===== config.mk =====
export PLATFORM = asap7
export DESIGN_NAME = fifo_param
export DESIGN_NICKNAME = d
export VERILOG_FILES = /design/src/rtl/fifo_param.sv
export SDC_FILE = /design/constraint.sdc
export NUM_CORES = 1
export LEC_CHECK = 0
export BUFFER_PORTS_ARGS = -buffer_cell BUFx2_ASAP7_75t_R
export CAP_MARGIN = 40
export CORE_MARGIN = 1
export CORE_UTILIZATION = 27
export CORNER = WC
export CTS_CLUSTER_SIZE = 40
export DETAILED_ROUTE_END_ITERATION = 7
export GPL_TIMING_DRIVEN = 0
export SLEW_MARGIN = 5
export SYNTH_ARGS = -nofsm -noshare
export SYNTH_HDL_FRONTEND = slang
export SYNTH_SLANG_ARGS = --single-unit
export TNS_END_PERCENT = 20

===== constraint.sdc =====
# times in ps, capacitances in fF
create_clock -name clk_i -period 455 [get_ports clk_i]
set_input_delay 22.75 -clock clk_i [delete_from_list [all_inputs] [get_ports clk_i]]
set_output_delay 22.75 -clock clk_i [all_outputs]
set_load 0.5 [all_outputs]

===== src/rtl/fifo_param.sv =====
// fifo_param: parametrised valid/ready FIFO with occupancy flags, flush and optional fall-through.
module fifo_param #(
  parameter int WIDTH       = 16,
  parameter int DEPTH       = 4,
  parameter int AF_LEVEL    = DEPTH - 1,
  parameter int AE_LEVEL    = 1,
  parameter bit FALLTHROUGH = 1'b0,
  localparam int CW         = $clog2(DEPTH + 1)
) (
  input  logic             clk_i,
  input  logic             rst_ni,
  input  logic             flush_i,
  input  logic             in_val_i,
  output logic             in_rdy_o,
  input  logic [WIDTH-1:0] in_data_i,
  output logic             out_val_o,
  input  logic             out_rdy_i,
  output logic [WIDTH-1:0] out_data_o,
  output logic [CW-1:0]    count_o,
  output logic             full_o,
  output logic             empty_o,
  output logic             almost_full_o,
  output logic             almost_empty_o
);
  localparam int PW = $clog2(DEPTH);

  if (WIDTH < 1) begin : g_bad_width
    $error("fifo_param: WIDTH must be >= 1");
  end
  if (DEPTH < 2) begin : g_bad_depth
    $error("fifo_param: DEPTH must be >= 2");
  end
  if (AF_LEVEL < 1 || AF_LEVEL > DEPTH) begin : g_bad_af
    $error("fifo_param: AF_LEVEL must be in 1..DEPTH");
  end
  if (AE_LEVEL < 0 || AE_LEVEL > DEPTH - 1) begin : g_bad_ae
    $error("fifo_param: AE_LEVEL must be in 0..DEPTH-1");
  end

  logic [WIDTH-1:0] r_mem [DEPTH];
  logic [PW-1:0]    r_rptr, r_wptr;
  logic [CW-1:0]    r_count;
  logic             w_ft, w_push, w_pop, w_bypass, w_wr, w_rd;

  // Fall-through only applies to an empty, non-flushing FIFO.
  assign w_ft       = FALLTHROUGH && (r_count == '0) && !flush_i;
  assign in_rdy_o   = !flush_i && (r_count != CW'(DEPTH));
  assign out_val_o  = w_ft ? in_val_i : (!flush_i && (r_count != '0));
  assign out_data_o = w_ft ? in_data_i : r_mem[r_rptr];
  assign w_push     = in_val_i && in_rdy_o;
  assign w_pop      = out_val_o && out_rdy_i;
  assign w_bypass   = w_ft && w_push && w_pop;
  assign w_wr       = w_push && !w_bypass;
  assign w_rd       = w_pop && !w_bypass;

  assign count_o        = r_count;
  assign full_o         = r_count == CW'(DEPTH);
  assign empty_o        = r_count == '0;
  assign almost_full_o  = r_count >= CW'(AF_LEVEL);
  assign almost_empty_o = r_count <= CW'(AE_LEVEL);

  always_ff @(posedge clk_i) begin
    if (w_wr) r_mem[r_wptr] <= in_data_i;
  end

  always_ff @(posedge clk_i or negedge rst_ni) begin
    if (!rst_ni) begin
      r_rptr  <= '0;
      r_wptr  <= '0;
      r_count <= '0;
    end else if (flush_i) begin
      r_rptr  <= '0;
      r_wptr  <= '0;
      r_count <= '0;
    end else begin
      if (w_wr) r_wptr <= (r_wptr == PW'(DEPTH - 1)) ? '0 : r_wptr + 1'b1;
      if (w_rd) r_rptr <= (r_rptr == PW'(DEPTH - 1)) ? '0 : r_rptr + 1'b1;
      r_count <= (w_wr && !w_rd) ? r_count + 1'b1 :
                 (w_rd && !w_wr) ? r_count - 1'b1 : r_count;
    end
  end
endmodule


### Yosys cells after proc, flatten, opt, wreduce, memory -nomap -nowiden

Memories as Yosys holds them, arrays and structs flattened.
Cells that the tools add are included.

| word-level totals | value |
|---|---|
| register bits | 7 |
| latch bits | 0 |
| RAM bits | 64 |
| bits in read-only memories | 0 |
| input bits | 21 |
| output and inout bits | 25 |
| word-level logic and storage cells | 39 |
| memories kept | 1 |

| operators by class | value |
|---|---|
| $add $sub $neg | 4 |
| multiply operators | 0 |
| divide/modulo/power cells | 0 |
| magnitude comparators | 2 |
| equal/unequal tests | 4 |
| shift-type cells | 0 |
| muxes and demuxes | 11 |
| bitwise gates (word level) | 0 |
| reduce and logical (&&, ||, !) cells | 14 |

Memories:

| name | depth | bits a word | rd ports | clocked after Yosys merged registers in | wr ports | RTL line | RTL |
|---|---|---|---|---|---|---|---|
| r_mem | 4 | 16 | 1 | 0 | 1 | 40 | `logic [WIDTH-1:0] r_mem [DEPTH];` |

Operators with widths:

| kind | count |
|---|---|
| $mux W2 | 6 |
| $mux W3 | 3 |
| $logic_and A1 B1 Y1 | 6 |
| $reduce_bool A3 Y1 | 2 |
| $add A2 B1 Y2 const B | 2 |
| $eq A2 B2 Y1 const B | 2 |
| $reduce_bool A2 Y1 | 2 |
| $add A3 B1 Y3 const B | 1 |
| $eq A3 B3 Y1 const B | 1 |
| $ge A3 B2 Y1 const B | 1 |
| $le A3 B1 Y1 const B | 1 |
| $logic_not A1 Y1 | 3 |
| $logic_not A3 Y1 | 1 |
| $ne A3 B3 Y1 const B | 1 |
| $sub A3 B1 Y3 const B | 1 |
| $mux W1 | 2 |

### Longest topological paths before layout

Gate-level depths: netlist of run 1.

| logic depth | value |
|---|---|
| depth after elaboration | 8 |
| mapped depth | 7 |

### Worst setup path before layout of run 1

OpenSTA, ideal clock, no wires.

| path | value |
|---|---|
| path type | reg-to-reg |
| start point | reg r_count[1], in the netlist count_o[1] |
| end point | mem r_mem[3][10] |
| setup time | 28.2 ps |
| data arrival time | 334.9 ps |
| slack | 91.9 ps |
| stages on the path, launching flop included | 7 |
| buffers on the path | 2 |
| clock period less this slack | 363.1 ps |
| path through | DFFASRHQNx1 BUFx3 AO31x2 INVx3 AND4x2 BUFx6f OA21x2 |

| on the way | value |
|---|---|
| word-level cells in the longest chain between the ends | 5 |

Ends and longest elaborated chain:

| item | RTL line | RTL |
|---|---|---|
| start: declaration | 42 | `logic [CW-1:0] r_count;` |
| start signal: assignment | 78 | `r_count <= (w_wr && !w_rd) ? r_count + 1'b1 :` |
| $ne A3 B3 Y1 | 47 | `assign in_rdy_o = !flush_i && (r_count != CW'(DEPTH));` |
| $logic_and A1 B1 Y1 | 47 |  |
| $logic_and A1 B1 Y1 | 50 | `assign w_push = in_val_i && in_rdy_o;` |
| $mux W1 | 63 | `if (w_wr) r_mem[r_wptr] <= in_data_i;` |
| $mux W1 (not written as such) | 63 |  |
| end: declaration | 40 |  |

Every way passes these cells.

### Final worst setup path of run 1

| path | value |
|---|---|
| start point | reg r_count[2], in the netlist count_o[2] |
| end point | out in_rdy_o |

| on the way | value |
|---|---|
| word-level cells in the longest chain between the ends | 2 |

Ends and longest elaborated chain:

| item | RTL line | RTL |
|---|---|---|
| $ne A3 B3 Y1 | 47 |  |
| $logic_and A1 B1 Y1 | 47 |  |
| end: declaration | 14 | `output logic in_rdy_o,` |

Every way passes these cells.

==> results of run 1 <==
-- cells in the mapped netlist (all sizes together) --
master     count  area (um2)
AND4           1       0.117
DFFHQN        64        18.7
OA21          33        3.37
NOR2          18        1.57
AOI21          2       0.233
OAI21          3       0.350
BUF           37        2.99
NAND2         17        1.55
AO21          67        5.99
OA211         16        1.87
AND5          16        1.87
AOI22          1       0.146
XNOR2          2       0.321
DFFASRHQN      7        2.65
OR4            1       0.117
INV           75        3.37
TIEHI          1      0.0437
AND3          26        2.27
AND2           2       0.175
OR2            1      0.0875
AO31           1       0.233
OR5           16        1.87
OR3           24        2.10
-- report_power, final --
group | switching (W) | total, W | leakage (nW) | internal [W]
registers | 0.0000193 | 0.000227 | 207 | 0.000207
clock network | 0.0000472 | 0.0000933 | 25.7 | 0.0000461
logic | 0.0000599 | 0.000135 | 482 | 0.0000750
total | 0.000126 | 0.000455 | 715 | 0.000328
-- timing repair --
action	CTS	global route
setup buffers	1	0
gates resized for setup	4	4
hold buffers	23	0
endpoints found under the hold margin	30	0
setup endpoints to repair	16	16
-- stage by stage --
stage	hold WS (ps)	util	instance area [um2]	worst slack, ps
after floorplan	-5.50	-	52.2	91.9
after global placement	25.1	0.307	58.5	50.5
after detailed placement	25.3	0.307	58.5	50.1
after CTS	0.706	0.325	61.9	0.785
after global routing	0.409	0.325	62.0	0.906
final	3.23	0.325	62.0	13.7
-- layout by cell type (no fill, tap or decap) --
cell type and count:
AO21x2 9, BUFx4f 3, INVx4 1, INVx2 1
BUFx10 1, TIEHIx1 7, OR5x1 16, BUFx6f 4
AOI22x1 1, AND4x2 1, XNOR2x2 2, BUFx4 9
OA21x2 33, AND3x1 26, OR2x2 1, DFFASRHQNx1 7
INVx3 1, DFFHQNx1 64, AO31x2 1, NAND2x1 16
AO21x1 58, AOI21x1 2, INVx1 72, AND2x2 2
OR3x1 24, AND5x1 16, NOR2x1 18, OA211x2 16
OAI21x1 3, BUFx3 8, BUFx2 96, OR4x2 1
NAND2x2 1
-- per-layer routing --
metal,global-route usage,vias up,wire length (um)
M5,0.0161,0,32
M1,-,1638,-
M4,0.0227,39,131
M3,0.115,252,576
M7,0,-,0
M6,0,0,0
M2,0.153,2226,513
-- worst min-delay path by stage --
stage	from	end	slack [ps]	cells past startpoint
final	out_rdy_i	count_o[2]$_DFFE_PN0P_	3	4
after global routing	out_rdy_i	count_o[2]$_DFFE_PN0P_	0.4	4
after CTS	out_rdy_i	count_o[2]$_DFFE_PN0P_	0.7	4
after detailed placement	rst_ni	count_o[2]$_DFFE_PN0P_	25	1
after global placement	rst_ni	count_o[1]$_DFFE_PN0P_	25	1
after floorplan	rst_ni	count_o[0]$_DFFE_PN0P_	-5	0
-- logic make-up after synthesis --
| group | after synthesis |
|---|---|
| AOI/OAI and AO/OA | 123 |
| xor gates and xnor gates | 2 |
| buffers and inverters | 112 |
| DFF | 71 |
| other | 1 |
| and+or+nand+nor | 122 |
-- worst min-delay path, stage by stage --
cell and delay (ps):
BUFx2 27, AO21x1 32, AOI22x1 14, AND3x1 24
-- state kept, by name (all words and copies together), names as in the netlist --
signal / cells
count_o: 3
r_mem: 64
r_rptr: 2
r_wptr: 2
-- area by class of cell --
cell class	count	area, um2	area share
multi-input cells	247	24.2	0.391
flip-flops and latches	71	21.3	0.344
repair buffers	69	5.03	0.0812
inverters	75	3.37	0.0544
plain buffers	37	3.15	0.0508
well taps	102	2.97	0.0480
clock buffers	15	1.57	0.0254
tie cells	7	0.306	0.00494
==> impl_metrics.json, run 1 <==
{
  "wl_um": 1250,
  "port-buffer-count": 45,
  "syn_to_final_growth_pct": 19.3,
  "ys_seq_area_frac": 0.410,
  "cp.depth": 6,
  "yosys.cell_types.count": 30,
  "tns_ps": 0,
  "worst_pin_slew_ps": 112,
  "crit_chain": "BUFx6f -> INVx4 -> AO31x2 -> INVx3 -> BUFx3 -> BUFx2",
  "grt.overflow.total": 0,
  "grt_pass1_wl_um": 1940,
  "r2r-start": "r_wptr[1]$_DFFE_PN0P_",
  "fillers": 910,
  "ff2ff_setup_slack_ps": 44,
  "numClockSinks": 71,
  "cts_inserted_buffers": 9,
  "crit_family": "buffers and inverters",
  "post-route-min-period_ps": 441,
  "fp.dieH_um": 15.9,
  "leakagePower_nw": 715,
  "hold_viol_final": 0,
  "vias": 4155,
  "cp_slowest_stage_delay_ps": 97,
  "vdd_drop_max_uv": 1810,
  "clock_path_buffers": 2,
  "drive_gt1_frac": 0.367,
  "fp-row-count": 51,
  "io_pins": 46,
  "clkTransAtPathRegs_ps": 31,
  "initial_core_util": 0.273,
  "synth_xor_area_frac": 0.00617,
  "ant_nets": 0,
  "path_class": "reg2out",
  "hpwl_um": 932,
  "synth-simple-area-share": 0.226,
  "post-route-period-util": 0.970,
  "first_pass_iters": 4,
  "slowest_stage": "DFFASRHQNx1",
  "cts_tree": "done",
  "end_kind": "output port",
  "coreArea_um2": 190,
  "cp_data_required_time_ps": 432,
  "track_usage": 0.0627,
  "relSlewSlack": 0.651,
  "netlist_instances": 431,
  "synth_compound_area_frac": 0.235,
  "crit_fanout": 10,
  "gp_congestion": 0.591,
  "yosys_warnings": 1,
  "power_density_mw_per_mm2": 7350,
  "max_freq_mhz": 2270,
  "drt_iter0_drc": 56,
  "critPathBufInv": 5,
  "netlist_area_um2": 51.9,
  "grt_pass1_vias": 3765,
  "setup_viol": 0,
  "synth.avg_cell_area_um2": 0.121,
  "r2r_cells": 5,
  "insertion_delay_ps": 92,
  "crit_path_end": "in_rdy_o",
  "synthAdderAreaFrac": 0,
  "status": "completed",
  "htree_levels": 3,
  "ys_ff_latch": 71,
  "fin_cells": 623,
  "power_w": 0.000455,
  "synth_comb_area_leader": "compound AO/OA/AOI/OAI gates",
  "viasPerCell": 6.67,
  "place_inst": 584,
  "drv_cap": 0,
  "r2r_end": "r_mem[2][8]$_DFFE_PP_",
  "startpoint_type": "flop",
  "grt_max_degree": 12,
  "dieArea_um2": 252,
  "drv_slew": 0,
  "root_buffer": "BUFx4",
  "n_antenna_cell": 0,
  "final_nets": 538,
  "die_x_um": 15.9,
  "rsz0062_at_grt": "no",
  "fin_worst_skew_ps": 6.88,
  "cp-startpoint": "count_o[2]$_DFFE_PN0P_",
  "post_drt_wl_per_cell_um": 2.01,
  "drcViolationCount": 0,
  "hold_class": "in2reg",
  "arrival_ps": 419
}
Note: power is estimated with default switching activity, not from simulation.
==> run 2, diff against run 1 <==
Settings changed: REMOVE_ABC_BUFFERS from default to 1.
==> impl_metrics.json, run 2 (synthesis gave the netlist of run 1 again) <==
{
  "hpwl_um": 754,
  "cp_data_required_time_ps": 432,
  "first_pass_iters": 4,
  "n_antenna_cell": 0,
  "cts_inserted_buffers": 9,
  "htree_levels": 3,
  "dieArea_um2": 252,
  "vdd_drop_max_uv": 1920,
  "leakagePower_nw": 758,
  "setup_viol": 7,
  "grt_max_degree": 37,
  "rsz0062_at_grt": "yes",
  "drv_cap": 0,
  "critPathBufInv": 4,
  "crit_family": "buffers and inverters",
  "hold_viol_final": 0,
  "place_area_um2": 56.9,
  "path_class": "reg2out",
  "cts_tree": "done",
  "final_nets": 536,
  "post_drt_wl_per_cell_um": 2.14,
  "cp_slowest_stage_delay_ps": 116,
  "io_pins": 46,
  "port-buffer-count": 45,
  "drive_gt1_frac": 0.377,
  "root_buffer": "BUFx4",
  "fp.dieH_um": 15.9,
  "worst_pin_slew_ps": 241,
  "fin_worst_skew_ps": 6.96,
  "vias": 4277,
  "grt_pass1_wl_um": 2030,
  "syn_to_final_growth_pct": 22.6,
  "track_usage": 0.0651,
  "largest_reg_flops": 64,
  "drcViolationCount": 0,
  "r2r_cells": 4,
  "largest_register": "r_mem",
  "hold_ws_ps": 9.58,
  "startpoint_type": "flop",
  "fillers": 902,
  "numClockSinks": 71,
  "coreArea_um2": 190,
  "post-route-period-util": 1.02,
  "cpMostUsedCell": "BUFx12f",
  "fin_area_um2": 63.7,
  "crit_chain": "BUFx6f -> BUFx12f -> BUFx12f -> NAND2x1 -> OA211x2 -> AO21x1 -> BUFx3",
  "die_x_um": 15.9,
  "violations": "setup timing",
  "wl_um": 1330,
  "grt_pass1_vias": 3957,
  "slowest_stage": "DFFASRHQNx1",
  "viasPerCell": 6.88,
  "drv_slew": 0,
  "fp-row-count": 51,
  "post-route-min-period_ps": 463,
  "end_kind": "output port",
  "whs_path_depth": 4,
  "relSlewSlack": 0.246,
  "drt_iter0_drc": 53,
  "setup_slack_ps": -8.17,
  "clock_path_buffers": 2,
  "fin_cells": 622,
  "initial_core_util": 0.273,
  "gp_congestion": 0.533,
  "max_freq_mhz": 2160,
  "grt.overflow.total": 0,
  "arrival_ps": 440,
  "final_common_cell": "BUFx2",
  "insertion_delay_ps": 92,
  "cp.depth": 7,
  "hold_class": "in2reg",
  "power_density_mw_per_mm2": 7580,
  "status": "finished, violations left",
  "place_inst": 557,
  "final_cell_mix": "BUFx2, INVx1, DFFHQNx1, AO21x1, OA21x2",
  "crit_fanout": 8,
  "ant_nets": 0,
  "clkTransAtPathRegs_ps": 35
}
==> run 2: cell count changes in the layout (fill, tap and decap cells not counted), sizes merged <==
cell	before	now
BUF	121	118
AO31	1	2
INV	75	76
==> run 2: tightest hold or removal path: stages <==
cell and delay, ps:
BUFx2 23, BUFx2 31, AND3x1 23, AO21x1 26
==> run 2: path summary, 6_finish.rpt <==
kind | end | from | slack, ps
worst max-delay path | out_data_o[10] | r_rptr[0]$_DFFE_PN0P_ | -8
worst min-delay path | r_mem[0][9]$_DFFE_PP_ | in_data_i[9] | 10
worst max register to register | r_mem[3][0]$_DFFE_PP_ | count_o[0]$_DFFE_PN0P_ | 8
worst min register to register | r_mem[0][13]$_DFFE_PP_ | r_mem[0][13]$_DFFE_PP_ | 98
max in group asynchronous | r_wptr[0]$_DFFE_PN0P_ | rst_ni | 416
min in group asynchronous | count_o[2]$_DFFE_PN0P_ | rst_ni | 12
==> run 2: report_power, final <==
group / total [W] / internal, W / switching, W
Sequential: 0.000228 / 0.000207 / 0.0000208
Clock: 0.000112 / 0.0000624 / 0.0000500
Combinational: 0.000142 / 0.0000814 / 0.0000604
Total: 0.000483 / 0.000351 / 0.000131
==> run 2: cell type report <==
class	count	area, um2	area share
clock buffer	15	1.94	0.0304
clock inverter	1	0.0729	0.00114
inverter	75	3.50	0.0549
multi-input combinational	248	24.6	0.386
sequential	71	21.3	0.335
tap	102	2.97	0.0467
tie	7	0.306	0.00481
timing repair buffer	103	9.03	0.142
==> run 2: layer usage <==
metal,vias to the layer above,routed length (um),global-route usage
M1,1638,-,-
M2,2325,491,0.148
M3,273,659,0.130
M4,41,147,0.0223
M5,0,35,0.0166
M6,0,0,0
M7,-,0,0
==> run 2: through the flow <==
| step | setup TNS, ps | setup slack, ps | power, W | utilization |
|---|---|---|---|---|
| 2_1_floorplan | -3665 | -127 | 0.000330 | - |
| 3_3_place_gp | -12949 | -257 | 0.000358 | 0.291 |
| 3_5_place_dp | -9224 | -251 | 0.000362 | 0.299 |
| 4_1_cts | -109 | -19.1 | 0.000480 | 0.327 |
| 5_1_grt | -245 | -24.2 | 0.000499 | 0.335 |
| 6_report | -43.8 | -8.17 | 0.000483 | 0.335 |
==> run 2: timing repair <==
action | 4_1_cts | 5_1_grt
pin swaps | 0 | 2
hold endpoints to repair | 55 | 0
cloned | 1 | 3
gates resized for setup | 19 | 11
setup buffers | 8 | 14
endpoints found under the setup margin | 83 | 39
hold buffers | 24 | 0
==> run 3, diff against run 2 <==
Settings changed: CTS_CLUSTER_DIAMETER from default to 15, TNS_END_PERCENT 20 to default.
==> impl_metrics.json, run 3 (synthesis gave the netlist of run 1 again) <==
{
  "drv_cap": 0,
  "insertion_delay_ps": 94,
  "ant_nets": 0,
  "fin_cells": 623,
  "hold_ws_ps": 8.20,
  "grt.overflow.total": 0,
  "arrival_ps": 436,
  "p_int_w": 0.000349,
  "grt_pass1_vias": 3993,
  "setup_slack_ps": -3.70,
  "htree_levels": 3,
  "top_usage_layer": "M2",
  "power_w": 0.000481,
  "fp-row-count": 51,
  "hold_viol_final": 0,
  "clock_path_buffers": 2,
  "drcViolationCount": 0,
  "io_pins": 46,
  "r2r_cells": 6,
  "worst_pin_slew_ps": 233,
  "numClockSinks": 71,
  "drive_gt1_frac": 0.376,
  "relSlewSlack": 0.273,
  "gr-usage-m4": 0.0219,
  "crit_fanout": 5,
  "grt_max_degree": 37,
  "sequentialPowerShare": 0.472,
  "hpwl_um": 754,
  "tns_ps": -7.57,
  "path_class": "reg2out",
  "port-buffer-count": 45,
  "drt_iter0_drc": 78,
  "post-route-period-util": 1.01,
  "grt_use_m3": 0.133,
  "max_freq_mhz": 2180,
  "cts_tree": "done",
  "place_inst": 557,
  "post_drt_wl_per_cell_um": 2.12,
  "clkTransAtPathRegs_ps": 36,
  "initial_core_util": 0.273,
  "coreArea_um2": 190,
  "final_nets": 537,
  "gp_congestion": 0.533,
  "fp.dieH_um": 15.9,
  "final_cell_mix": "BUFx2, INVx1, DFFHQNx1, AO21x1, OA21x2",
  "hold_class": "in2reg",
  "setup_viol": 3,
  "die_x_um": 15.9,
  "first_pass_iters": 4,
  "final_util": 0.333,
  "whs_path_depth": 4,
  "wl_um": 1320,
  "r2r-start": "count_o[2]$_DFFE_PN0P_",
  "post-route-min-period_ps": 459,
  "fin_worst_skew_ps": 7.80,
  "combPwrFrac": 0.293,
  "final_common_cell": "BUFx2",
  "ff2ff_setup_slack_ps": 16,
  "power_density_mw_per_mm2": 7580,
  "startpoint_type": "flop",
  "drv_slew": 0,
  "root_buffer": "BUFx4",
  "grtUsagem2": 0.150,
  "hold_start": "in_data_i[13]",
  "grt_pass1_wl_um": 2050,
  "min_to": "r_mem[0][13]$_DFFE_PP_",
  "vdd_drop_max_uv": 1920,
  "dieArea_um2": 252,
  "largest_reg_flops": 64,
  "largest_register": "r_mem",
  "n_antenna_cell": 0,
  "rsz0062_at_grt": "yes",
  "fillers": 910,
  "cp_data_required_time_ps": 432,
  "p_clk_frac": 0.235,
  "syn_to_final_growth_pct": 22.2,
  "vias": 4188,
  "viasPerCell": 6.72,
  "violations": "setup timing",
  "leakagePower_nw": 752,
  "cts_inserted_buffers": 9,
  "p_switching_w": 0.000131,
  "r2r_end": "r_mem[3][0]$_DFFE_PP_",
  "switching_share": 0.273,
  "status": "finished, violations left",
  "end_kind": "output port",
  "track_usage": 0.0661
}
run 3: changes by cell type in the layout (fill, tap and decap cells not counted), sizes merged:
cell,change
BUF,+1
run 3: metal layers:
metal | vias to the layer above | wire length, um
M6 | 0 | 0
M4 | 41 | 139
M7 | - | 0
M5 | 0 | 33
M3 | 256 | 652
M2 | 2251 | 497
M1 | 1640 | -
run 3: power groups by stage:
stage | clock [W] | sequential, W | combinational [W]
2_1_floorplan | 0 | 0.000236 | 0.0000940
3_3_place_gp | 0 | 0.000239 | 0.000118
3_5_place_dp | 0 | 0.000235 | 0.000127
4_1_cts | 0.000114 | 0.000228 | 0.000139
5_1_grt | 0.000118 | 0.000229 | 0.000150
6_report | 0.000113 | 0.000227 | 0.000141
run 3: worst max path at each step:
stage / from / endpoint / slack [ps] / cells after the start
detailed placement: r_wptr[0]$_DFFE_PN0P_ / r_mem[2][10]$_DFFE_PP_ / -251 / 4
finish: r_rptr[0]$_DFFE_PN0P_ / out_data_o[3] / -4 / 7
floorplan: r_rptr[0]$_DFFE_PN0P_ / r_rptr[1]$_DFFE_PN0P_ / -127 / 3
global route: r_rptr[0]$_DFFE_PN0P_ / out_data_o[3] / -19 / 7
CTS: r_rptr[0]$_DFFE_PN0P_ / out_data_o[12] / -19 / 8
global placement: r_wptr[0]$_DFFE_PN0P_ / r_mem[2][15]$_DFFE_PP_ / -257 / 4
run 3: cell type report:
cell class	count	area [um2]	share of cell area
sequential	71	21.3	0.336
clock buffer	15	1.94	0.0305
multi-input combinational	248	24.6	0.387
clock inverter	1	0.0729	0.00115
tap	102	2.97	0.0469
inverter	75	3.46	0.0544
tie	7	0.306	0.00482
timing repair buffer	104	8.86	0.140
run 3: per-stage QoR:
stage / area, um2 / setup slack, ps
final: 63.5 / -3.70
after global routing: 63.5 / -18.7
after CTS: 62.8 / -19.1
after detailed placement: 56.9 / -251
after global placement: 55.5 / -257
after floorplan: 49.2 / -127
run 3: what timing repair did:
item                                    CTS  global route
pin swaps                                 2             1
setup buffers                            14            12
resized for setup                        24             2
endpoints found under the hold margin    55             0
endpoints found under the setup margin   83            42
hold buffers                             24             0
cloned                                    3             0
run 3: critical path, cell delays in order (launching register included):
cell         delay [ps]
DFFASRHQNx1         109
BUFx3                49
BUFx12f              31
BUFx12f              24
NAND2x1              11
OA211x2              53
AO21x1               36
BUFx3                27
